==> src/rtl/lfsr_pkg.sv <==
// Shared definitions for the LFSR/PRBS blocks: checker lock states,
// standard PRBS feedback polynomials and a bit-count helper.
package lfsr_pkg;

  typedef enum logic {
    HUNT   = 1'b0,
    LOCKED = 1'b1
  } prbs_state_t;

  // Feedback polynomials, bit j set for each x^j term (x^0 implied by bit 0)
  localparam logic [6:0]  PRBS7  = 7'h41;        // x^7  + x^6  + 1
  localparam logic [8:0]  PRBS9  = 9'h021;       // x^9  + x^5  + 1
  localparam logic [14:0] PRBS15 = 15'h4001;     // x^15 + x^14 + 1
  localparam logic [22:0] PRBS23 = 23'h040001;   // x^23 + x^18 + 1
  localparam logic [30:0] PRBS31 = 31'h10000001; // x^31 + x^28 + 1

  // Widest vector popcount accepts; narrower callers zero-extend
  localparam int unsigned POPCOUNT_MAX = 64;

  function automatic int unsigned popcount(input logic [POPCOUNT_MAX-1:0] value);
    int unsigned n;
    n = 0;
    for (int unsigned i = 0; i < POPCOUNT_MAX; i++) begin
      if (value[i]) n++;
    end
    return n;
  endfunction

endpackage

==> src/rtl/lfsr.sv <==
// Combinational multi-bit LFSR step. Processes DATA_WIDTH input bits per
// call (MSB first unless REVERSE) in Fibonacci or Galois form. With
// LFSR_FEED_FORWARD the register shifts in the data bits themselves,
// which turns the block into a self-synchronising descrambler/checker.
module lfsr #(
  parameter int                    LFSR_WIDTH        = 31,
  parameter logic [LFSR_WIDTH-1:0] LFSR_POLY         = 31'h10000001,
  parameter string                 LFSR_CONFIG       = "FIBONACCI",
  parameter bit                    LFSR_FEED_FORWARD = 1'b0,
  parameter bit                    REVERSE           = 1'b0,
  parameter int                    DATA_WIDTH        = 8
) (
  input  logic [DATA_WIDTH-1:0] data_in,
  input  logic [LFSR_WIDTH-1:0] state_in,
  output logic [DATA_WIDTH-1:0] data_out,
  output logic [LFSR_WIDTH-1:0] state_out
);

  localparam bit IS_GALOIS = (LFSR_CONFIG == "GALOIS");

  logic [LFSR_WIDTH-1:0] s;
  logic                  fb;
  logic                  d;
  int unsigned           idx;

  // Unrolled bit-serial LFSR: one shift per data bit
  always_comb begin
    s        = state_in;
    data_out = '0;
    fb       = 1'b0;
    d        = 1'b0;
    idx      = 0;
    for (int unsigned k = 0; k < DATA_WIDTH; k++) begin
      idx = REVERSE ? k : (DATA_WIDTH - 1 - k);
      d   = data_in[idx];
      if (IS_GALOIS) begin
        fb = s[LFSR_WIDTH-1] ^ d;
        s  = {s[LFSR_WIDTH-2:0], (LFSR_FEED_FORWARD ? d : fb)}
             ^ ({LFSR_WIDTH{fb}} & {LFSR_POLY[LFSR_WIDTH-1:1], 1'b0});
      end else begin
        fb = s[LFSR_WIDTH-1] ^ (^(s[LFSR_WIDTH-2:0] & LFSR_POLY[LFSR_WIDTH-1:1])) ^ d;
        s  = {s[LFSR_WIDTH-2:0], (LFSR_FEED_FORWARD ? d : fb)};
      end
      data_out[idx] = fb;
    end
    state_out = s;
  end

endmodule

==> src/rtl/lfsr_prbs_check.sv <==
// PRBS checker: feed-forward descrambler that self-synchronises to the
// received stream, a HUNT/LOCKED link-health FSM, and saturating word,
// error-word and bit-error counters for BER measurement.
module lfsr_prbs_check
  import lfsr_pkg::*;
#(
  parameter int                    LFSR_WIDTH    = 9,
  parameter logic [LFSR_WIDTH-1:0] LFSR_POLY     = PRBS9,
  parameter bit                    REVERSE       = 1'b0,
  parameter int                    DATA_WIDTH    = 8,
  parameter int                    LOCK_COUNT    = 16,
  parameter int                    UNLOCK_ERRORS = 4,
  parameter int                    COUNT_WIDTH   = 32
) (
  input  logic                   clk,
  input  logic                   rst,
  input  logic [DATA_WIDTH-1:0]  input_tdata,
  input  logic                   input_tvalid,
  input  logic                   clear_counts,
  output logic                   locked,
  output logic                   error,
  output logic [COUNT_WIDTH-1:0] word_count,
  output logic [COUNT_WIDTH-1:0] error_word_count,
  output logic [COUNT_WIDTH-1:0] bit_error_count
);

  localparam int GOOD_W = $clog2(LOCK_COUNT + 1);
  localparam int BAD_W  = $clog2(UNLOCK_ERRORS + 1);
  localparam int PC_W   = $clog2(DATA_WIDTH + 1);

  prbs_state_t           fsm_state;
  logic [LFSR_WIDTH-1:0] state_reg;
  logic [LFSR_WIDTH-1:0] state_next;
  logic [DATA_WIDTH-1:0] mismatch;
  logic [GOOD_W-1:0]     good_cnt;
  logic [GOOD_W-1:0]     good_inc;
  logic [BAD_W-1:0]      bad_cnt;
  logic [BAD_W-1:0]      bad_inc;
  logic                  good_full;
  logic                  bad_full;
  logic                  word_bad;
  logic                  word_clean;
  logic [PC_W-1:0]       bit_errs;

  function automatic logic [COUNT_WIDTH-1:0] sat_add(
    input logic [COUNT_WIDTH-1:0] a,
    input logic [PC_W-1:0]        inc
  );
    logic [COUNT_WIDTH:0] sum;
    sum = {1'b0, a} + (COUNT_WIDTH+1)'(inc);
    return sum[COUNT_WIDTH] ? '1 : sum[COUNT_WIDTH-1:0];
  endfunction

  lfsr #(
    .LFSR_WIDTH        (LFSR_WIDTH),
    .LFSR_POLY         (LFSR_POLY),
    .LFSR_CONFIG       ("FIBONACCI"),
    .LFSR_FEED_FORWARD (1'b1),
    .REVERSE           (REVERSE),
    .DATA_WIDTH        (DATA_WIDTH)
  ) descrambler (
    .data_in   (input_tdata),
    .state_in  (state_reg),
    .data_out  (mismatch),
    .state_out (state_next)
  );

  // An all-zero descrambler state predicts nothing, so such a word is never clean
  assign word_bad   = |mismatch;
  assign word_clean = !word_bad && (|state_next);
  assign good_inc   = good_cnt + GOOD_W'(1);
  assign bad_inc    = bad_cnt + BAD_W'(1);
  assign good_full  = (good_inc == GOOD_W'(LOCK_COUNT));
  assign bad_full   = (bad_inc == BAD_W'(UNLOCK_ERRORS));
  assign bit_errs   = PC_W'(popcount(POPCOUNT_MAX'(mismatch)));

  // Descrambler history advances only on accepted words
  always_ff @(posedge clk) begin
    if (!rst) begin
      state_reg <= '1;
    end else if (input_tvalid) begin
      state_reg <= state_next;
    end
  end

  // Lock FSM with run counters; locked and error are registered alongside
  always_ff @(posedge clk) begin
    if (!rst) begin
      fsm_state <= HUNT;
      locked    <= 1'b0;
      error     <= 1'b0;
      good_cnt  <= '0;
      bad_cnt   <= '0;
    end else begin
      error <= input_tvalid && word_bad;
      if (input_tvalid) begin
        unique case (fsm_state)
          HUNT: begin
            if (word_clean) begin
              if (good_full) begin
                fsm_state <= LOCKED;
                locked    <= 1'b1;
                good_cnt  <= '0;
                bad_cnt   <= '0;
              end else begin
                good_cnt <= good_inc;
              end
            end else begin
              good_cnt <= '0;
            end
          end
          LOCKED: begin
            if (word_bad) begin
              good_cnt <= '0;
              if (bad_full) begin
                fsm_state <= HUNT;
                locked    <= 1'b0;
                bad_cnt   <= '0;
              end else begin
                bad_cnt <= bad_inc;
              end
            end else if (word_clean) begin
              if (good_full) begin
                good_cnt <= '0;
                bad_cnt  <= '0;
              end else begin
                good_cnt <= good_inc;
              end
            end else begin
              good_cnt <= '0;
            end
          end
        endcase
      end
    end
  end

  // Statistics: counted while locked (including the word that drops lock), clear wins
  always_ff @(posedge clk) begin
    if (!rst || clear_counts) begin
      word_count       <= '0;
      error_word_count <= '0;
      bit_error_count  <= '0;
    end else if (input_tvalid && fsm_state == LOCKED) begin
      word_count       <= sat_add(word_count, PC_W'(1));
      error_word_count <= sat_add(error_word_count, PC_W'(word_bad));
      bit_error_count  <= sat_add(bit_error_count, bit_errs);
    end
  end

endmodule

==> config.mk <==
export PLATFORM = ihp-sg13g2
export DESIGN_NAME = lfsr_prbs_check
export DESIGN_NICKNAME = d
export VERILOG_FILES = /design/src/rtl/lfsr_pkg.sv /design/src/rtl/lfsr.sv /design/src/rtl/lfsr_prbs_check.sv
export SDC_FILE = /design/constraint.sdc
export NUM_CORES = 1
export LEC_CHECK = 0
export ABC_AREA = 1
export BUFFER_PORTS_ARGS = -buffer_cell sg13g2_buf_4
export CORE_ASPECT_RATIO = 0.5
export CORE_MARGIN = 25
export CORE_UTILIZATION = 60
export CTS_BUF_LIST = sg13g2_buf_4 sg13g2_buf_8
export DETAILED_ROUTE_END_ITERATION = 10
export PLACE_DENSITY = 0.86
export SYNTH_ARGS = -nofsm -noshare
export SYNTH_HDL_FRONTEND = slang
export SYNTH_HIERARCHICAL = 1
export SYNTH_SLANG_ARGS = --single-unit
export TNS_END_PERCENT = 50
==> constraint.sdc <==
create_clock -name clk -period 8.5 [get_ports clk]
set_input_delay 0.425 -clock clk [delete_from_list [all_inputs] [get_ports clk]]
set_output_delay 0.425 -clock clk [all_outputs]
set_load 0.03 [all_outputs]
==> results of run 1 <==
==> kinds of logic after synthesis <==
kind of cell / after synthesis / share of synthesized area [%]
DFF: 116 / 49.1
buffers and inverters: 154 / 8.33
and+or+nand+nor: 290 / 21.2
other: 1 / 0.0627
AOI/OAI and AO/OA: 159 / 13.5
xor gates and xnor gates: 62 / 7.78
==> path summary, 6_finish.rpt <==
kind	to
hold reg to reg	good_cnt[4]$_SDFFE_PN0P_
hold / removal	good_cnt[4]$_SDFFE_PN0P_
setup reg to reg	error_word_count[21]$_SDFFE_PP0P_
setup / recovery	error_word_count[21]$_SDFFE_PP0P_
==> layer usage <==
| metal | wire (µm) | vias to the layer above | share of wire, % | GRT usage (%) |
|---|---|---|---|---|
| Metal3 | 9070 | 164 | 39 | 12.0 |
| Metal4 | 811 | 4 | 3.4 | 0.193 |
| Metal2 | 13600 | 2609 | 58 | 23.8 |
| Metal5 | 24 | - | 0.10 | 0 |
| Metal1 | - | 3060 | - | - |
==> power groups by stage <==
stage / clock, µW / sequential (µW) / combinational [µW]
2_1_floorplan: 0 / 748 / 56.8
3_3_place_gp: 0 / 748 / 67.2
3_5_place_dp: 0 / 748 / 70.8
4_1_cts: 623 / 742 / 71.3
5_1_grt: 653 / 742 / 82.5
6_report: 618 / 742 / 73.2
==> synth_stat cells (all sizes together), types with 3 or more instances <==
cell type	instances
a21o	3
or2	3
nor4	9
nor3	27
xnor2	57
o21ai	32
xor2	5
nor2b	9
a21oi	121
a22oi	3
dfrbpq	116
nand2b	21
nand4	20
buf	35
nor2	49
nand2	111
nand3	35
inv	119
==> area by class of cell <==
type	instances	area (µm²)	share of cell area [%]
sequential	116	5680	37.6
multi-input combinational	511	4920	32.5
timing repair buffer	140	1810	11.9
clock buffer	49	1160	7.64
tie	116	842	5.57
inverter	119	653	4.32
clock inverter	12	65.3	0.432
==> stage by stage <==
stage | power, µW | hold WS [ps]
after global placement | 815 | 266
after global routing | 1480 | 287
final | 1430 | 273
after detailed placement | 819 | 271
after CTS | 1440 | 277
after floorplan | 804 | 257
==> run metrics, run 1 <==
IO buf count=about 110; crit path DAT=around 4400 ps; sequential share of the synthesized area=49.1%; pins over their fanout limit=1; fmax=238 MHz; worst-path cell chain=inv_1, nand2_1, nand3_1, nand2_1, nor3_1, nand4_1, nand4_1, nor3_2, nand4_1, nor3_2, nand4_1, nor3_2, nand3_1, nor3_2, nand3_1, nor3_2, nand4_1, nor2_2, nand3_1, buf_1, buf_1, a21oi_2; TritonRoute pass-1 iters=4; Detailed Route WL=~24 mm; PwrDens=94.8 nW/µm²; final period utilization=49.4%; Crit. Startpoint=state_reg[1]$_SDFFE_PN1P_; largest net degree at the start of global routing=17; Final Hold Viols=0; H-tree depth=5; logic gate share of total power=5.1%; Stages on worst setup path=22; Worst Setup End Kind=register; Sink Count=about 120; Final Cell Area=~15000 µm²; Max Slew Vio Count=0; Cell Area, Placed=roughly 14000 µm²; hold path cells=1; core area=18500 µm²; All-Layer GR Usage=around 8.6%; failing checks=max-fanout violations; YS warnings=4; hold path start=good_cnt[4]$_SDFFE_PN0P_; Layout Nets=approximately 1100; n_taps=0; Setup TNS=0 ps; r2r worst-path depth=22; wire per inst=22.1 µm; Pint=1190 µW; ys flop type=dfrbpq_1; mapped cell area=11600 µm²; Post-Place Setup Slack=4200 ps; RSZ-0062 raised after global routing=false; DRT antenna net count=0; min setup slack post-route=roughly 4300 ps; Clock Latency Late Sink=300 ps; Via density=about 5.5; first-pass GRT wire length=37.4 mm; Final Util=81.7%; Clock Tree Buf Depth=3; commonest non-fill, non-tap cell in the layout=inv_1; # hold bufs at CTS=0; leakage dissipation=0.325 µW; CTS root buf=buf_8; clock transition at the registers of the reported paths=~20 ps; Avg Cell Area, Syn=14.8 µm²; Synth area leader=dfrbpq_1; chip height=148 µm; flop2flop setup slack=4300 ps; initial antenna violation count=0; CTS tree=built; commonest non-fill, non-tap cells in the layout=130 x inv_1, 116 x dfrbpq_1, 116 x tiehi; largest registers=bit_error_count x32, error_word_count x32, word_count x32; Critical R2R Launch=state_reg[1]$_SDFFE_PN1P_; Worst Setup Start Kind=register; Worst Path Required=8670 ps; sw power=approximately 240 µW; sw frac=17.0%; number of DRC markers in iteration 0=between 400 and 500; global route overflow=0; total CTS buffers=49; Critical Path Max Stage Delay=320 ps; Worst Tran Pin Value=353 ps; top cells by area, synth=dfrbpq_1 49%, a21oi_1 7.9%, xnor2_1 7.1%, nand2_1 6.9%, inv_1 5.6%; Period minus WS final=about 4200 ps; P&R area growth vs syn=30.7%; RePlAce Congestion=0.496; filler instances=733; part of the power in registers=51.8%; Slowest-stage cell, CP=nand4_1; VDD IR max=1060 µV; Post-DP HPWL=18.2 mm; DR DRC count=0; CP Class=reg2reg; chip width=between 200 and 250 µm; placement row count=25; cells after synthesis=782; Final setup viols=0; Cell Count, Final, Fillers Out=~1100; share of layout cells above drive strength 1=around 17%; Ports=110; Rel. slew slack=85.9%; # resized after CTS=0; Yosys top cell area share=approximately 50%; # diodes=0; vias in the first global route=roughly 5700; status=finished with violations; crit-path max FO=8; CP top delay family=simple AND/OR/NAND/NOR gates; Post-CTS Setup Bufs=0; Starting Density=between 60 and 70%; number of synthesized register bits=116; via count=5837; WP buf/inv=3; MaxCap Viol Count=0; Clk pwr share=43.1%; synth unique cells=30; die area=around 37000 µm²; hold crit path type=reg2reg; cell count after placement=1002; clock skew=about 11 ps
Power figures use the tool's default switching activity.
==> run 2: changes to the inputs <==
- ABC_AREA: 1 -> 0
- CORE_UTILIZATION: 60 -> 59
- PLACE_DENSITY: 0.86 -> 0.84
- clock period: 8.5 -> 4.2 ns (I/O delays scaled with it)
==> run metrics, run 2 <==
crit-path max FO=8 (unchanged); Period minus WS final=2940 ps (-1260 ps); MaxCap Viol Count=0 (unchanged); Detailed Route WL=24.9 mm (+5.9%); Max Slew Vio Count=0 (unchanged); Worst Setup End Kind=register; PwrDens=194 nW/µm² (+100%); first-pass GRT wire length=39.9 mm (+6.5%); Avg Cell Area, Syn=16.0 µm² (+8.2%); H-tree depth=5 (unchanged); DR DRC count=0 (unchanged); Critical R2R Launch=state_reg[3]$_SDFFE_PN1P_; Ports=110 (unchanged); Crit. Startpoint=state_reg[3]$_SDFFE_PN1P_; chip height=151 µm (+2.0%); wire per inst=24.3 µm (+10%); cells after synthesis=755 (-3.5%); ys flop type=dfrbpq_1; Final setup viols=0 (unchanged); Clock Latency Late Sink=300 ps (about the same); failing checks=max-fanout violations; top cells by area, synth=dfrbpq_1 47%, a21oi_1 6.5%, xnor2_1 6.2%, nand3_1 4.8%, xor2_1 4.1%; via count=6057 (+3.8%); # resized after CTS=0 (unchanged); Worst Path Required=4340 ps (-4330 ps); Final Util=78.0% (-3.7 points); Final Hold Viols=0 (unchanged); Sink Count=116 (unchanged); Rel. slew slack=83.0% (-2.9 points); Yosys top cell area share=47.0% (-2.1 points); top-count cell post-synth=dfrbpq_1; commonest non-fill, non-tap cells in the layout=116 x dfrbpq_1, 116 x tiehi, 109 x buf_4; total CTS buffers=49 (unchanged); largest net degree at the start of global routing=17 (unchanged); IO buf count=109 (unchanged); Commonest cells post-synth=116 x dfrbpq_1, 87 x a21oi_1, 64 x nand3_1, 63 x nand2_1, 52 x xnor2_1; TritonRoute pass-1 iters=5 (+1); pins over their fanout limit=1 (unchanged); Post-Place Setup Slack=1280 ps (-2920 ps); CP Class=reg2reg; CTS root buf=buf_8; Post-CTS Setup Bufs=0 (unchanged); Clock Tree Buf Depth=3 (unchanged); core area=19800 µm² (+7.1%); initial antenna violation count=0 (unchanged); Worst Tran Pin Value=426 ps (+73.4 ps); final period utilization=70.0% (+21 points); vias in the first global route=5952 (+4.0%); # diodes=0 (unchanged); RSZ-0062 raised after global routing=false; RePlAce Congestion=0.509 (+2.6%); chip width=252 µm (+2.4%); placement row count=26 (+4.0%); Layout Nets=1025 (-3.8%); clock skew=8.47 ps (-2.76 ps); YS warnings=4 (unchanged); hold path start=rst; mapped cell area=12100 µm² (+4.4%); DRT antenna net count=0 (unchanged); crit path DAT=3080 ps (-1280 ps); Worst Setup Start Kind=register; Starting Density=61.0% (-1.5 points); n_taps=0 (unchanged); All-Layer GR Usage=8.82% (+0.20 points); Via density=5.92 (+7.8%); Post-DP HPWL=18.7 mm (+2.9%); filler instances=829 (+13%); share of layout cells above drive strength 1=16.2% (-1.3 points); synth unique cells=35 (+17%); CTS tree=built; largest registers=bit_error_count x32, error_word_count x32, word_count x32; global route overflow=0 (unchanged); clock transition at the registers of the reported paths=20 ps (about the same); VDD IR max=5400 µV (+410%); Synth area leader=dfrbpq_1; sequential share of the synthesized area=47.0% (-2.1 points); # hold bufs at CTS=0 (unchanged); min setup slack post-route=1260 ps (-3040 ps); number of synthesized register bits=116 (unchanged); leakage dissipation=0.380 µW (+17%); worst hold margin=93.4 ps (-179 ps); fmax=340 MHz (+43%); number of DRC markers in iteration 0=498 (+14%); hold crit path type=in2reg; status=finished with violations; Setup TNS=0 ps (unchanged); die area=38200 µm² (+4.5%); P&R area growth vs syn=28.0%
[run 2: where the power goes]
group	switching (µW)	total, µW	internal (µW)
Combinational	136	224	88.4
Sequential	3.76	1500	1500
Clock	412	1270	860
[run 2: path summary, 6_finish.rpt]
path	cells past startpoint	slack, ps	endpoint
worst max-delay path	15	1260	bit_error_count[6]$_SDFFE_PP0P_
worst min-delay path	3	90	bad_cnt[1]$_SDFFE_PN0P_
worst max register to register	15	1260	bit_error_count[6]$_SDFFE_PP0P_
worst min register to register	1	280	good_cnt[4]$_SDFFE_PN0P_
[run 2: kinds of logic (layout without fill, tap and decap cells)]
| family | after synthesis | count (layout) | share of synthesized area (%) |
|---|---|---|---|
| simple gates | 315 | 315 | 24.4 |
| other cells | 1 | 116 | 0.0601 |
| buf+inv | 97 | 250 | 6.40 |
| xor+xnor | 86 | 86 | 10.3 |
| mux | 7 | 7 | 1.05 |
| flops | 116 | 116 | 47.0 |
| compound gates | 133 | 133 | 10.8 |
[run 2: layout make-up]
class                      count  area, µm²  area share [%]
clock buffer                  49       1160            7.47
clock inverter                12       65.3           0.422
inverter                      36        196            1.27
multi-input combinational    541       5620            36.3
sequential                   116       5680            36.7
tie                          116        842            5.44
timing repair buffer         153       1900            12.3
[run 2: per-layer routing]
metal	up-vias	wire [µm]	GRT usage (%)
Metal1	3091	-	-
Metal2	2777	14400	25.2
Metal3	187	9360	11.6
Metal4	2	1090	0.413
Metal5	-	16	0
[run 2: metrics by stage]
step                instance area, µm²  std cells  power [µW]
finish                           15500       1023        3000
global route                     15500       1023        3100
CTS                              15500       1023        3000
detailed placement               14200        962        1730
global placement                 14200        962        1720
floorplan                        12900        870        1710
[run 2: critical path, cell delays in order, from the launching register on]
cell      delay (ps)
dfrbpq_1         220
xnor2_1          120
xnor2_1          210
buf_1            190
o21ai_1          160
a21oi_1          130
nor4_2           250
a21o_1           170
a221oi_1         160
o21ai_1          240
inv_1            170
a21oi_2          130
buf_1            180
buf_1            190
nand3_1          120
a221oi_1         160
==> run 3: changes to the inputs <==
- CORE_UTILIZATION: 59 -> 53
- PLACE_DENSITY: 0.84 -> 0.79
- clock period: 4.2 -> 2.5 ns (I/O delays scaled with it)
==> run metrics, run 3 (same netlist as run 2, synthesis figures left out) <==
status=finished with violations; failing checks=max-fanout violations; number of DRC markers in iteration 0=315 (-37%); clock transition at the registers of the reported paths=20 ps (about the same); # diodes=0 (unchanged); Detailed Route WL=25.4 mm (+2.2%); Crit. Startpoint=state_reg[4]$_SDFFE_PN1P_; Worst Path Required=2660 ps (-1680 ps); die area=41300 µm² (+8.3%); MaxCap Viol Count=0 (unchanged); r2r worst-path depth=16 (+1); via count=6003 (-0.89%); vias in the first global route=6012 (+1.0%); final period utilization=96.3% (+26 points); VDD IR max=8620 µV (+60%); leakage dissipation=0.482 µW (+27%); Worst Setup Start Kind=register; initial antenna violation count=0 (unchanged); Final setup viols=0 (unchanged); P&R area growth vs syn=30.5%; fmax=415 MHz (+22%); RR Endpoint=bit_error_count[6]$_SDFFE_PP0P_; Final Hold Viols=0 (unchanged); PwrDens=322 nW/µm² (+66%); Worst Tran Pin Value=321 ps (-105 ps); wire per inst=24.3 µm (-0.33%); share of layout cells above drive strength 1=18.7% (+2.5 points); CTS tree=built; Cell Count, Final, Fillers Out=1049 (+2.5%); worst hold margin=40.9 ps (-52.5 ps); hold crit path type=in2reg; CP Class=reg2reg; commonest non-fill, non-tap cells in the layout=116 x tiehi, 115 x dfrbpq_1, 113 x buf_4; Sink Count=116 (unchanged); cell count after placement=975 (+1.4%); pins over their fanout limit=1 (unchanged); Setup TNS=0 ps (unchanged); placement row count=27 (+3.8%); total CTS buffers=49 (unchanged); TritonRoute pass-1 iters=5 (unchanged); Layout Nets=1051 (+2.5%); commonest non-fill, non-tap cell in the layout=tiehi; Rel. slew slack=87.2% (+4.2 points); Starting Density=55.7% (-5.3 points); n_taps=0 (unchanged); # hold bufs at CTS=0 (unchanged); largest net degree at the start of global routing=17 (unchanged); chip width=264 µm (+4.4%); RePlAce Congestion=0.501 (-1.5%); largest registers=bit_error_count x32, error_word_count x32, word_count x32; global route overflow=0 (unchanged); Final Cell Area=15800 µm² (+2.0%); Worst Setup End Kind=register; DR DRC count=0 (unchanged); Clock Latency Late Sink=300 ps (about the same); flop2flop setup slack=90 ps (-1170 ps); CTS root buf=buf_8; Clock Tree Buf Depth=3 (unchanged); crit-path max FO=7 (-1); chip height=157 µm (+3.7%); Via density=5.72 (-3.3%); crit path DAT=2560 ps (-520 ps); H-tree depth=5 (unchanged); worst setup path end=bit_error_count[6]$_SDFFE_PP0P_; Max Slew Vio Count=0 (unchanged); Period minus WS final=2410 ps (-532 ps); All-Layer GR Usage=8.22% (-0.60 points); Post-DP HPWL=19.5 mm (+4.3%); first-pass GRT wire length=40.0 mm (+0.25%); Critical R2R Launch=state_reg[4]$_SDFFE_PN1P_; Cell Area, Placed=14300 µm² (+0.74%); Ports=110 (unchanged); DRT antenna net count=0 (unchanged); core area=21700 µm² (+9.5%); RSZ-0062 raised after global routing=true; clock skew=6.43 ps (-2.04 ps); IO buf count=109 (unchanged); Final Util=72.7% (-5.4 points)
[run 3: cell count changes in the layout (fill, tap and decap cells not counted), sizes merged]
cell	delta
buf	+26
[run 3: worst min path at each step]
stage | from | end | slack, ps | depth (start not counted)
global route | input_tdata[7] | state_reg[7]$_SDFFE_PN1P_ | 30 | 3
detailed placement | good_cnt[4]$_SDFFE_PN0P_ | good_cnt[4]$_SDFFE_PN0P_ | 270 | 1
floorplan | good_cnt[4]$_SDFFE_PN0P_ | good_cnt[4]$_SDFFE_PN0P_ | 260 | 1
CTS | input_tdata[0] | state_reg[0]$_SDFFE_PN1P_ | 20 | 3
global placement | good_cnt[4]$_SDFFE_PN0P_ | good_cnt[4]$_SDFFE_PN0P_ | 270 | 1
finish | input_tdata[0] | state_reg[0]$_SDFFE_PN1P_ | 40 | 3
[run 3: critical path, stage by stage, from the launching register on]
cell and delay (ps):
dfrbpq_2 190, xnor2_1 110, xnor2_1 140, xor2_1 170
xor2_1 200, xnor2_1 170, buf_2 130, xnor2_1 100
a221oi_1 110, buf_2 110, nor4_2 120, o21ai_1 120
buf_2 110, a21oi_2 110, buf_4 150, nand3_1 90
a221oi_1 130
[run 3: report_power, final]
group          internal [µW]  switching, µW
registers               2520           6.20
logic                    180            241
clock network           1440            681
total                   4140            928
[run 3: cell type report]
type                       instances  area (µm²)
clock buffer                      49        1160
clock inverter                    12        65.3
fill                             975        5930
inverter                          36         198
multi-input combinational        541        5640
sequential                       116        5680
tie                              116         842
timing repair buffer             179        2180
[run 3: timing repair]
item / 4_1_cts / 5_1_grt
endpoints found under the setup margin: 4 / 59
resized for setup: 2 / 25
pin swaps: 1 / 19
setup buffers: 0 / 13
[run 3: routing by layer]
metal   wire [µm]  up-vias  GRT usage (%)
Metal1          -     3145              -
Metal2      15100     2694           22.9
Metal5          0        -              0
Metal4        821        0         0.0645
Metal3       9580      164           11.3
[run 3: per-stage QoR]
step	worst slack (ps)	total power, µW
after global routing	-80.7	5240
after floorplan	253	2870
after detailed placement	-35.6	2920
after global placement	65.2	2910
after CTS	4.83	5050
final	92.0	5070
